[src/rtl/lc3_pkg.sv]
// lc3_pkg: shared types and defaults for the LC-3
// memory arbiter slice.
package lc3_pkg;

  localparam int LC3_MEM_LATENCY = 2;

  typedef enum logic [1:0] {
    ARB_IDLE,
    ARB_ISSUE,
    ARB_WAIT,
    ARB_RESP
  } arb_state_t;

  typedef enum logic [1:0] {
    GRANT_NONE,
    GRANT_CPU,
    GRANT_DBG
  } grant_t;

  // On a tie the port that did not own the last access wins.
  function automatic grant_t pick_owner(
    input logic   cpu,
    input logic   dbg,
    input grant_t last
  );
    grant_t g;
    g = GRANT_NONE;
    unique case (1'b1)
      (cpu && dbg):
        g = (last == GRANT_CPU) ? GRANT_DBG
                                : GRANT_CPU;
      (cpu && !dbg): g = GRANT_CPU;
      (!cpu && dbg): g = GRANT_DBG;
      default:       g = GRANT_NONE;
    endcase
    return g;
  endfunction

endpackage

[src/rtl/lc3_latency_counter.sv]
// lc3_latency_counter: loadable down-counter that
// times the memory read latency.
module lc3_latency_counter #(
  parameter int MAX = 2,
  parameter int W   = $clog2(MAX + 1)
) (
  input  logic         clk,
  input  logic         reset,
  input  logic         load_i,
  input  logic         dec_i,
  input  logic [W-1:0] load_val_i,
  output logic         zero_o
);

  logic [W-1:0] cnt_q;
  logic [W-1:0] cnt_d;

  // Load wins over decrement; saturate at zero.
  always_comb begin
    cnt_d = cnt_q;
    if (load_i) begin
      cnt_d = load_val_i;
    end else if (dec_i && (cnt_q != '0)) begin
      cnt_d = cnt_q - W'(1);
    end
  end

  // Counter register.
  always_ff @(posedge clk) begin
    if (reset) begin
      cnt_q <= '0;
    end else begin
      cnt_q <= cnt_d;
    end
  end

  assign zero_o = (cnt_q == '0);

endmodule

[src/rtl/lc3_mem_arbiter.sv]
// lc3_mem_arbiter: shares the LC-3 memory port between
// the CPU controller and the debug/loader port.
module lc3_mem_arbiter
  import lc3_pkg::*;
#(
  parameter int ADDR_W      = 16,
  parameter int DATA_W      = 16,
  parameter int MEM_LATENCY = LC3_MEM_LATENCY
) (
  input  logic              clk,
  input  logic              reset,
  input  logic              cpu_req,
  input  logic              cpu_we,
  input  logic [ADDR_W-1:0] cpu_addr,
  input  logic [DATA_W-1:0] cpu_wdata,
  output logic [DATA_W-1:0] cpu_rdata,
  output logic              cpu_ack,
  input  logic              dbg_req,
  input  logic              dbg_we,
  input  logic [ADDR_W-1:0] dbg_addr,
  input  logic [DATA_W-1:0] dbg_wdata,
  output logic [DATA_W-1:0] dbg_rdata,
  output logic              dbg_ack,
  output logic              mem_en,
  output logic              mem_we,
  output logic [ADDR_W-1:0] mem_addr,
  output logic [DATA_W-1:0] mem_wdata,
  input  logic [DATA_W-1:0] mem_rdata,
  output grant_t            grant,
  output logic              busy
);

  localparam int CNT_W = $clog2(MEM_LATENCY + 1);
  localparam logic [CNT_W-1:0] CNT_LOAD =
    CNT_W'(MEM_LATENCY - 1);

  arb_state_t        state_q, state_d;
  grant_t            owner_q, owner_d;
  grant_t            last_q, last_d;
  grant_t            pick;
  logic              we_q, we_d;
  logic [ADDR_W-1:0] addr_q, addr_d;
  logic [DATA_W-1:0] wdata_q, wdata_d;
  logic [DATA_W-1:0] cpu_rd_q, cpu_rd_d;
  logic [DATA_W-1:0] dbg_rd_q, dbg_rd_d;
  logic              cnt_load;
  logic              cnt_dec;
  logic              cnt_zero;

  lc3_latency_counter #(
    .MAX (MEM_LATENCY),
    .W   (CNT_W)
  ) u_cnt (
    .clk        (clk),
    .reset      (reset),
    .load_i     (cnt_load),
    .dec_i      (cnt_dec),
    .load_val_i (CNT_LOAD),
    .zero_o     (cnt_zero)
  );

  // Arbitration, operand latching and access sequencing.
  always_comb begin
    state_d  = state_q;
    owner_d  = owner_q;
    last_d   = last_q;
    we_d     = we_q;
    addr_d   = addr_q;
    wdata_d  = wdata_q;
    cpu_rd_d = cpu_rd_q;
    dbg_rd_d = dbg_rd_q;
    cnt_load = 1'b0;
    cnt_dec  = 1'b0;
    pick     = pick_owner(cpu_req, dbg_req, last_q);
    unique case (state_q)
      ARB_IDLE: begin
        if (pick == GRANT_CPU) begin
          we_d    = cpu_we;
          addr_d  = cpu_addr;
          wdata_d = cpu_wdata;
        end else if (pick == GRANT_DBG) begin
          we_d    = dbg_we;
          addr_d  = dbg_addr;
          wdata_d = dbg_wdata;
        end
        if (pick != GRANT_NONE) begin
          owner_d = pick;
          state_d = ARB_ISSUE;
        end
      end
      ARB_ISSUE: begin
        if (we_q) begin
          state_d = ARB_RESP;
        end else begin
          cnt_load = 1'b1;
          state_d  = ARB_WAIT;
        end
      end
      ARB_WAIT: begin
        if (cnt_zero) begin
          if (owner_q == GRANT_CPU) begin
            cpu_rd_d = mem_rdata;
          end else begin
            dbg_rd_d = mem_rdata;
          end
          state_d = ARB_RESP;
        end else begin
          cnt_dec = 1'b1;
        end
      end
      ARB_RESP: begin
        last_d  = owner_q;
        state_d = ARB_IDLE;
      end
      default: state_d = ARB_IDLE;
    endcase
  end

  // State, owner history and operand/rdata registers.
  always_ff @(posedge clk) begin
    if (reset) begin
      state_q  <= ARB_IDLE;
      owner_q  <= GRANT_NONE;
      last_q   <= GRANT_DBG;
      we_q     <= 1'b0;
      addr_q   <= '0;
      wdata_q  <= '0;
      cpu_rd_q <= '0;
      dbg_rd_q <= '0;
    end else begin
      state_q  <= state_d;
      owner_q  <= owner_d;
      last_q   <= last_d;
      we_q     <= we_d;
      addr_q   <= addr_d;
      wdata_q  <= wdata_d;
      cpu_rd_q <= cpu_rd_d;
      dbg_rd_q <= dbg_rd_d;
    end
  end

  assign busy      = (state_q != ARB_IDLE);
  assign grant     = busy ? owner_q : GRANT_NONE;
  assign mem_en    = (state_q == ARB_ISSUE);
  assign mem_we    = busy & we_q;
  assign mem_addr  = busy ? addr_q : '0;
  assign mem_wdata = busy ? wdata_q : '0;
  assign cpu_ack   = (state_q == ARB_RESP) &&
                     (owner_q == GRANT_CPU);
  assign dbg_ack   = (state_q == ARB_RESP) &&
                     (owner_q == GRANT_DBG);
  assign cpu_rdata = cpu_rd_q;
  assign dbg_rdata = dbg_rd_q;

endmodule

[config.mk]
export PLATFORM = ihp-sg13g2
export DESIGN_NAME = lc3_mem_arbiter
export DESIGN_NICKNAME = d
export VERILOG_FILES = /design/src/rtl/lc3_pkg.sv /design/src/rtl/lc3_latency_counter.sv /design/src/rtl/lc3_mem_arbiter.sv
export SDC_FILE = /design/constraint.sdc
export NUM_CORES = 1
export LEC_CHECK = 0
export CORE_MARGIN = 18
export CORE_UTILIZATION = 55
export CTS_BUF_LIST = sg13g2_buf_4
export DETAILED_ROUTE_END_ITERATION = 7
export DONT_BUFFER_PORTS = 1
export PLACE_DENSITY = 0.75
export SYNTH_ARGS = -nofsm -noshare
export SYNTH_HDL_FRONTEND = slang
export SYNTH_SLANG_ARGS = --single-unit
export TNS_END_PERCENT = 100
[constraint.sdc]
create_clock -name clk -period 2.73 [get_ports clk]
set_input_delay 0.4095 -clock clk [delete_from_list [all_inputs] [get_ports clk]]
set_output_delay 0.4095 -clock clk [all_outputs]
set_load 0.005 [all_outputs]
# ---- Yosys cells after proc, flatten, opt, wreduce, memory -nomap -nowiden
# Cells that the tools add are included.
dict set report totals {
  wordCells 65
  inputBits 86
  regBits 73
  output_inout_bits 71
}
dict set report classes {
  n_mux 21
  reduce_logical 21
  eq_ne 10
  bitwise_logic 2
  addsub 1
}
# cell n
set ops {}
lappend ops {{two-way mux 16 bit} 6}
lappend ops {{nonzero test 2 bit} 5}
lappend ops {{two-way mux 1 bit} 9}
lappend ops {{equality test 2 x 1 -> 1 bit (second input constant)} 4}
lappend ops {{equality test 2 bit (second input constant)} 4}
lappend ops {{two-way mux 2 bit} 4}
lappend ops {{one-hot mux 2 bit (4 select lines)} 1}
lappend ops {{logical AND 1 bit} 6}
lappend ops {{one-hot mux 2 bit (3 select lines)} 1}
lappend ops {{AND reduction 2 bit} 3}
lappend ops {{AND reduction 3 bit} 2}
lappend ops {{zero test 2 bit} 2}
lappend ops {{!= test 2 bit (second input constant)} 2}
lappend ops {{zero test 1 bit} 2}
lappend ops {{OR reduction 2 bit} 1}
lappend ops {{subtractor 2 x 1 -> 2 bit (second input constant)} 1}
lappend ops {{bitwise AND 1 bit} 1}
lappend ops {{NOT 1 bit} 1}

# ---- Longest topological paths before layout
# Gate-level depths: netlist (run 1).
dict set report logic_depth {
  word_depth 6
  depth_mapped 7
  mapped_depth_nobuf 4
}

# ---- Cells and area by module
# A second synthesis (run 1) with hierarchy kept.
dict set report unflattened {
  cells_unflattened 526
  hier_area_um2 8242.8
}
# module seq_area_each_um2 area_each_um2 n_inst cells_each
set by_module_without_submodules {}
lappend by_module_without_submodules {lc3_mem_arbiter 3478.2 8046.9 1 513}
lappend by_module_without_submodules {lc3_latency_counter 98.0 195.9 1 13}

# ---- Worst setup path after synthesis (run 1)
# Ideal clock, no wire load.
dict set report synth_path {
  path_type {input to register}
  from {input dbg_req}
  to {register wdata_q[10]}
  required_time_ns 2.595
  t_arrival_ns 0.975
  n_path_buf 2
  cell_stages 6
  setup_ns 0.135
  slack_ns 1.619
  path_cell_list {nand3b_1 and2_1 buf_2 buf_2 a21oi_1 a221oi_1}
}
dict set report synth_via {
  elab_chain_len 6
  elab_cells_between_ends 10
  cone_classes {eq/ne: 2; mux: 2; reduce/logical: 6}
}
# element line
set synth_rtl {}
lappend synth_rtl {{from (decl)} lc3_mem_arbiter.sv:18} ;# input logic dbg_req,
lappend synth_rtl {{zero test 1 bit} lc3_pkg.sv:32} ;# (cpu && !dbg): g = GRANT_CPU;
lappend synth_rtl {{logical AND 1 bit} lc3_pkg.sv:32}
lappend synth_rtl {{one-hot mux 2 bit (3 select lines) *} lc3_pkg.sv:28} ;# unique case (1'b1)
lappend synth_rtl {{equality test 2 x 1 -> 1 bit or equality test 2 bit (tied branches)} {lc3_mem_arbiter.sv:77, lc3_mem_arbiter.sv:81}}
lappend synth_rtl {{nonzero test 2 bit (no source line)} n/a}
lappend synth_rtl {{AND reduction 2 bit (no source line)} n/a}
lappend synth_rtl {{to (signal assigned)} lc3_mem_arbiter.sv:136} ;# wdata_q <= wdata_d;
lappend synth_rtl {{to (decl)} lc3_mem_arbiter.sv:43} ;# logic [DATA_W-1:0] wdata_q, wdata_d;
# Mark *: on every way between the ends. The rest lies on a longest branch, timed or not.
# A chain may end at the register's enable or synchronous reset.

# ---- Final worst setup path (run 1)
dict set report layout_path {
  from {register state_q[0]}
  to {output mem_wdata[5]}
}
dict set report layout_via {
  elab_chain_len 2
}
# element line
set layout_rtl {}
lappend layout_rtl {{from (decl)} lc3_mem_arbiter.sv:37} ;# arb_state_t state_q, state_d;
lappend layout_rtl {{from (signal assigned)} lc3_mem_arbiter.sv:131} ;# state_q <= state_d;
lappend layout_rtl {{nonzero test 2 bit} lc3_mem_arbiter.sv:142} ;# assign busy = (state_q != ARB_IDLE);
lappend layout_rtl {{two-way mux 16 bit} lc3_mem_arbiter.sv:147} ;# assign mem_wdata = busy ? wdata_q : '0;
lappend layout_rtl {{to (decl)} lc3_mem_arbiter.sv:27} ;# output logic [DATA_W-1:0] mem_wdata,
# No other way between the ends.

==> flow_summary.ini, run 1 <==
[timing]
fin_crit_ps = 1640
setup_viol = 0
drv_slew = 0
rsz0062_at_grt = no
fin_skew_ps = 6.01
finalCritPeriodShare = 0.599
finalSetupTns_ps = 0
hold_viol = 0
tightest_slew_ps = 286
drv_fanout = 1
relSlewSlack = 0.886
fmaxAchievable_ghz = 0.611

[setup_path]
ff2ff_setup_slack_ps = 1300
cp_cell_sequence = nor2_1 > buf_1 > buf_1 > nor2_1
critPathCaptureType = output pin
rr_worst_depth = 6
cp.arrival_ps = 1230
crit_required_ps = 2320
max_stage_delay_ps = 240
start_kind = flip-flop
worstSetupPathType = flip-flop to output pin
cp_max_fo = 8
critPathSlowestCell = dfrbpq_1

[global_routing]
grt_pass1_wl_um = 21400
grt_usage = 0.0897
grt_pass1_vias = 3038
grt_overflow = 0
grt_antenna_before_repair = 0
grt_max_degree = 72

[detailed_routing]
metal3WireLength_um = 6100
firstDrtPassIters = 4
wl_per_cell_um = 27.1
drt-vias-per-instance = 5.77
antenna_left = 0
metal2_length_um = 7500
wl_metal4_um = 317
drt_wl_total_um = 13900
drc = 0
num_vias = 2968
drt_iter0_drc = 154

[placement]
dpl.cell_count = 490
placed_area_um2 = 7190
place_congestion = 0.537
portBuffers = 0
hpwl_um = 11200

[floorplan]
fp.dieW_um = 147
dieHeight_um = 147
io_pins = 157
tapCellCount = 0
core_area_um2 = 12100
rows = 29
die_area_um2 = 21600
initial_utilization = 0.558

[cts]
clock_sinks = 73
insertion_delay_ps = 280
cts_buffers = 17
cts_root_buf = buf_4
cts.clk_slew.worst_paths_ps = 40
cts-resized-gates = 0
cts_setup_buffers = 0
cts_hold_buffers = 0
cts.path.max_buffers = 2
cts_tree = built
cts-htree-levels = 4

[synthesis]
yosys.area.top_type = dfrbpq_1
syn_area_um2 = 6760
synth_cell_types = 24
yosys.area.top_type_share = 0.529
synthCells = 418
yosys-top-cells-area = dfrbpq_1 53%, nand2_1 8.8%, a221oi_1 7.5%
ys_ff_latch = 73
synth_common_cells = 82 x nand2_1, 73 x dfrbpq_1, 49 x a21oi_1
yosysSeqAreaShare = 0.529
yosysMostFrequentCell = nand2_1
yosysWarnings = 1
syn_area_per_cell_um2 = 16.2
synth_ff_type = dfrbpq_1

[final_layout]
nets = 595
fin_area_um2 = 7480
n_antenna_cell = 0
area_growth_pct = 10.7
final_core_util = 0.618
drive_gt1_frac = 0.121
instances_no_fill = 514

[flow_run]
cap_violations = 0

[status]
status = finished with violations
violations = fanout limit

[hold_path]
hold_path_depth = 1
hold_path.class = input pin to flip-flop

[pwr]
peakVddDrop_uv = 5230
powerDensity_nw_per_um2 = 342
p_leak_nw = 318
[power breakdown]
group	internal, W	switching [W]	total, W
Clock	0.000234	0.000242	0.000476
Sequential	0.00164	0.0000415	0.00168
Combinational	0.000136	0.000269	0.000405
[cells in the final DEF, fill, tap and decap left out, drive strengths merged, types with 6 or more instances in the layout]
cell,instances
inv,44
nand3,6
dfrbpq,73
tiehi,73
a221oi,35
buf,52
nor2,41
a21oi,69
nand2,103
[metal layers]
metal	track usage	vias to the layer above	share of wire
Metal5	0	-	0
Metal4	0.000432	0	0.023
Metal3	0.138	69	0.44
Metal1	-	1579	-
Metal2	0.232	1320	0.54
[cells by family (layout without fill, tap and decap cells)]
kind of cell | Yosys count | in the layout | synth area share
AO/OA/AOI/OAI | 107 | 107 | 0.188
XOR/XNOR | 1 | 1 | 0.00215
buffers and inverters | 72 | 96 | 0.0803
flip-flops | 73 | 73 | 0.529
other | 1 | 73 | 0.00107
AND/OR/NAND/NOR | 164 | 164 | 0.199
[through the flow]
step                power (W)  hold WS [ps]  setup WS (ps)
floorplan             0.00202           278           1620
global placement      0.00208           290           1200
detailed placement    0.00210           291           1130
CTS                   0.00258           199           1060
global route          0.00269           168            958
finish                0.00256           187           1090
[path summary, 6_finish.rpt]
kind                                 from                        to
setup reg to reg  state_q[0]$_SDFFE_PP0P_   addr_q[12]$_SDFFE_PP0P_
hold reg to reg    last_q[0]$_SDFFE_PP0P_    last_q[0]$_SDFFE_PP0P_
setup / recovery  state_q[0]$_SDFFE_PP0P_              mem_wdata[5]
hold / removal                      reset  wdata_q[14]$_SDFFE_PP0P_
[worst max-delay path, delay by kind of cell (launching register included)]
family / cells / cell delay, ps
and+or+nand+nor: 2 / 290
buffers and inverters: 2 / 410
DFF: 1 / 240
[registers in the layout (all words and copies together) (netlist names)]
register / flops
last_q: 2
dbg_rdata: 16
we_q: 1
state_q: 2
wdata_q: 16
addr_q: 16
owner_q: 2
u_cnt.cnt_q: 2
cpu_rdata: 16
[area by class of cell]
cell class                 instances  area [um^2]
fill                             629         4630
sequential                        73         3580
multi-input combinational        272         2630
tie                               73          530
timing repair buffer              35          254
clock buffer                      17          247
inverter                          37          201
clock inverter                     7         38.1
Power figures use the tool's default switching activity.
==> inputs of run 2 (changes only) <==
Settings changed: ABC_AREA set to 1.
Clock period 2.73 ns to 1.65 ns, I/O delays scaled along.
==> flow_summary.ini, run 2 <==
[final_layout]
fillers = 750
final_common_cell = nand2_1
n_antenna_cell = 0
area_growth_pct = 6.93
multi_input_area_um2 = 3130
nets = 697
drive_gt1_frac = 0.0812
final_cell_mix = 78 x nand2_1, 76 x nor2_1, 73 x dfrbpq_1, 73 x tiehi, 67 x nor2b_1
instances_no_fill = 616
regArea_um2 = 3580

[cts]
cts.clk_slew.worst_paths_ps = 40
cts_buffers = 17
cts-resized-gates = 0
cts_tree = built
clock_sinks = 73
cts_setup_buffers = 0
cts-htree-levels = 4
cts.path.max_buffers = 2
insertion_delay_ps = 280
cts_hold_buffers = 0
cts_root_buf = buf_4

[setup_path]
crit_required_ps = 1400
cp.arrival_ps = 1110
critPathSlowestCell = dfrbpq_1
r2r_end = addr_q[11]$_SDFFE_PP0P_
cp_cell_sequence = nor2_2 > buf_1 > buf_1 > nor2_1
crit_family = buffers and inverters
cpMostUsedCell = buf_1
crit_path_end = mem_wdata[15]
ff2ff_setup_slack_ps = 460
critPathCaptureType = output pin
crit_start = state_q[1]$_SDFFE_PP0P_
crit_buf_inv = 2
start_kind = flip-flop
rr_startpoint = last_q[1]$_SDFFE_PP1P_
rr_worst_depth = 8
cp_max_fo = 8
path_depth = 4
max_stage_delay_ps = 220
worstSetupPathType = flip-flop to output pin

[placement]
dpl.cell_count = 592
portBuffers = 0
place_congestion = 0.577
post-place-ws_ps = 423
hpwl_um = 11800

[pwr]
p_leak_nw = 346
powerDensity_nw_per_um2 = 512
peakVddDrop_uv = 11900

[synthesis]
ys_ff_latch = 73
yosysSeqAreaShare = 0.474
syn_area_um2 = 7540
yosysMostFrequentCell = nand2_1
yosysWarnings = 1
yosys.area.top_type = dfrbpq_1
syn_area_per_cell_um2 = 14.4
yosys-top-cells-area = dfrbpq_1 47%, nor2b_1 8.1%, nand2_1 7.5%
synth_ff_type = dfrbpq_1
synth_cell_types = 23
yosys.area.top_type_share = 0.474
synth_common_cells = 78 x nand2_1, 76 x nor2_1, 73 x dfrbpq_1
synthCells = 523

[timing]
rsz0062_at_grt = no
fin_crit_ps = 1360
fin_skew_ps = 5.25
setup_ws_ps = 294
hold_viol = 0
finalSetupTns_ps = 0
drv_slew = 0
finalCritPeriodShare = 0.822
setup_viol = 0
tightest_slew_ps = 258
relSlewSlack = 0.897
fmaxAchievable_ghz = 0.737
drv_fanout = 1

[floorplan]
io_pins = 157
die_area_um2 = 23400
tapCellCount = 0
dieHeight_um = 153
fp.dieW_um = 153
rows = 30
initial_utilization = 0.570
core_area_um2 = 13200

[detailed_routing]
drt-vias-per-instance = 5.42
metal2_length_um = 7870
firstDrtPassIters = 4
metal3WireLength_um = 6630
num_vias = 3337
drt_wl_total_um = 14800
wl_per_cell_um = 24.0
drt_iter0_drc = 113
drc = 0
wl_metal4_um = 283
antenna_left = 0

[global_routing]
grt_antenna_before_repair = 0
grt_pass1_wl_um = 23100
grt_overflow = 0
grt_max_degree = 71
grt_pass1_vias = 3516
grt_usage = 0.0866

[flow_run]
cap_violations = 0

[hold_path]
hold_path.class = input pin to flip-flop

[status]
violations = fanout limit
status = finished with violations
## run 2: through the flow
stage | power (W) | area (um^2) | hold WS, ps | utilization
finish | 0.00413 | 8060 | 43.6 | 0.609
global route | 0.00434 | 8060 | 45.2 | 0.609
floorplan | 0.00331 | 8060 | 277 | -
CTS | 0.00416 | 8060 | 44.8 | 0.609
detailed placement | 0.00337 | 7770 | 301 | 0.588
global placement | 0.00335 | 7770 | 290 | 0.588
## run 2: power breakdown
part	internal (W)	switching, W
combinational	0.000235	0.000387
sequential	0.00266	0.0000576
clock	0.000387	0.000406
## run 2: layout make-up
| cell class | instances | area share |
|---|---|---|
| clock buffer | 17 | 0.0306 |
| clock inverter | 7 | 0.00473 |
| inverter | 45 | 0.0349 |
| multi-input combinational | 366 | 0.389 |
| sequential | 73 | 0.444 |
| tie | 73 | 0.0657 |
| timing repair buffer | 35 | 0.0315 |
## run 2: kinds of logic (layout without fill, tap and decap cells)
group | count (synthesis) | in the layout | share of synthesized area
and+or+nand+nor | 309 | 309 | 0.340
buffers and inverters | 83 | 104 | 0.109
DFF | 73 | 73 | 0.474
AOI/OAI and AO/OA | 57 | 57 | 0.0761
other | 1 | 73 | 0.000963
## run 2: worst min-delay path by stage
stage                                            from                          end  slack, ps  cells past startpoint
final                                           reset  u_cnt.cnt_q[0]$_SDFFE_PP0P_         40                      1
after global routing                            reset  u_cnt.cnt_q[0]$_SDFFE_PP0P_         50                      1
after CTS                                       reset  u_cnt.cnt_q[0]$_SDFFE_PP0P_         40                      1
after detailed placement       last_q[0]$_SDFFE_PP0P_       last_q[0]$_SDFFE_PP0P_        300                      2
after global placement    u_cnt.cnt_q[1]$_SDFFE_PP0P_  u_cnt.cnt_q[1]$_SDFFE_PP0P_        290                      2
after floorplan           u_cnt.cnt_q[1]$_SDFFE_PP0P_  u_cnt.cnt_q[1]$_SDFFE_PP0P_        280                      2
## run 2: per-layer routing
layer   up-vias  GRT usage  part of all wire
Metal5        -          0                 0
Metal4        0    0.00235             0.019
Metal3       50      0.138              0.45
Metal2     1480      0.216              0.53
Metal1     1807          -                 -
==> inputs of run 3 (changes only) <==
Settings changed: PLACE_DENSITY 0.75 to 0.78.
Clock period 1.65 ns to 1.24 ns, I/O delays scaled along.
==> flow_summary.ini, run 3 (synthesis gave the netlist of run 2 again) <==
[floorplan]
io_pins = 157
dieHeight_um = 153
tapCellCount = 0
rows = 30
initial_utilization = 0.570
core_area_um2 = 13200
die_area_um2 = 23400
fp.dieW_um = 153

[detailed_routing]
drc = 0
drt-vias-per-instance = 5.40
num_vias = 3440
wl_per_cell_um = 24.4
firstDrtPassIters = 4
drt_wl_total_um = 15500
antenna_left = 0
drt_iter0_drc = 144

[timing]
fmaxAchievable_ghz = 0.870
holdWs_ps = 20.4
setup_viol = 0
hold_viol = 0
drv_fanout = 1
fin_crit_ps = 1150
tightest_slew_ps = 256
drv_slew = 0
finalCritPeriodShare = 0.927
finalSetupTns_ps = 0
rsz0062_at_grt = no
fin_skew_ps = 3.91
relSlewSlack = 0.898

[status]
status = finished with violations
violations = fanout limit

[hold_path]
hold_path.class = input pin to flip-flop
hold_path_depth = 2

[final_layout]
fin_area_um2 = 8330
final_common_cell = nand2_1
n_antenna_cell = 0
final_cell_mix = 78 x nand2_1, 76 x nor2_1, 73 x tiehi, 72 x dfrbpq_1, 67 x nor2b_1
drive_gt1_frac = 0.0958
nets = 718
final_core_util = 0.630
area_growth_pct = 10.5

[cts]
cts.clk_slew.worst_paths_ps = 40
clock_sinks = 73
cts.path.max_buffers = 2
cts_buffers = 17
cts-htree-levels = 4
cts_root_buf = buf_4
insertion_delay_ps = 280
cts_tree = built

[flow_run]
cap_violations = 0

[setup_path]
cp_max_fo = 8
crit_required_ps = 1050
ff2ff_setup_slack_ps = 140
worstSetupPathType = flip-flop to output pin
cp.arrival_ps = 960
start_kind = flip-flop
rr_worst_depth = 9
critPathCaptureType = output pin

[pwr]
pwr-share-comb = 0.165
p_total_w = 0.00559
swShare = 0.208
p_leak_nw = 333
powerDensity_nw_per_um2 = 672
power_frac_clock = 0.188
p_seq_frac = 0.647
peakVddDrop_uv = 15000
switchingPower_w = 0.00117
intPower_w = 0.00443

[global_routing]
grt_antenna_before_repair = 0
grt_pass1_vias = 3479
grt_pass1_wl_um = 23400
grt_usage = 0.0892
grt_overflow = 0
grt_max_degree = 39

[placement]
placed_area_um2 = 7830
hpwl_um = 11900
place_congestion = 0.576
portBuffers = 0
-- run 3: cell count changes in the layout (fill, tap and decap cells not counted), sizes merged --
cell and change:
buf +14, dlygate4sd3 +7
-- run 3: power by group through the flow --
stage	Clock, W	Combinational, W	Sequential [W]
after floorplan	0	0.000773	0.00363
after global placement	0	0.000835	0.00365
after detailed placement	0	0.000859	0.00366
after CTS	0.00108	0.000886	0.00362
after global routing	0.00119	0.00105	0.00363
final	0.00105	0.000926	0.00362
-- run 3: final timing paths --
check,from,endpoint
setup / recovery,state_q[0]$_SDFFE_PP0P_,mem_wdata[5]
hold / removal,reset,last_q[1]$_SDFFE_PP1P_
setup reg to reg,state_q[0]$_SDFFE_PP0P_,wdata_q[2]$_SDFFE_PP0P_
hold reg to reg,u_cnt.cnt_q[1]$_SDFFE_PP0P_,u_cnt.cnt_q[1]$_SDFFE_PP0P_
-- run 3: final cells by class --
class,count,area [um^2]
clock buffers,17,247
clock inverters,7,38.1
inverters,45,281
flip-flops and latches,73,3580
tie cells,73,530
fillers,727,4900
multi-input cells,366,3130
repair buffers,56,524
-- run 3: worst max-delay path, stage by stage (launching register included) --
cell and delay, ps:
dfrbpq_1 220, nor2_2 120, buf_4 150, buf_2 120, nor2_1 70
-- run 3: per-stage QoR --
stage	instances	setup slack, ps
final	637	90.9
after global routing	637	0.580
after CTS	621	9.49
after detailed placement	595	130
after global placement	595	156
after floorplan	595	333
-- run 3: routing by layer --
| layer | GRT usage | wire [um] | vias up |
|---|---|---|---|
| Metal3 | 0.136 | 6710 | 71 |
| Metal5 | 0 | 0 | - |
| Metal1 | - | - | 1848 |
| Metal4 | 0.00431 | 406 | 0 |
| Metal2 | 0.228 | 8430 | 1521 |
-- run 3: what timing repair did --
| item | in CTS | in global routing |
|---|---|---|
| pin swaps | 0 | 1 |
| setup buffers | 0 | 6 |
| gates resized for setup | 4 | 2 |
| endpoints found under the setup margin | 24 | 63 |
| hold endpoints to repair | 22 | 4 |
| hold buffers | 3 | 4 |
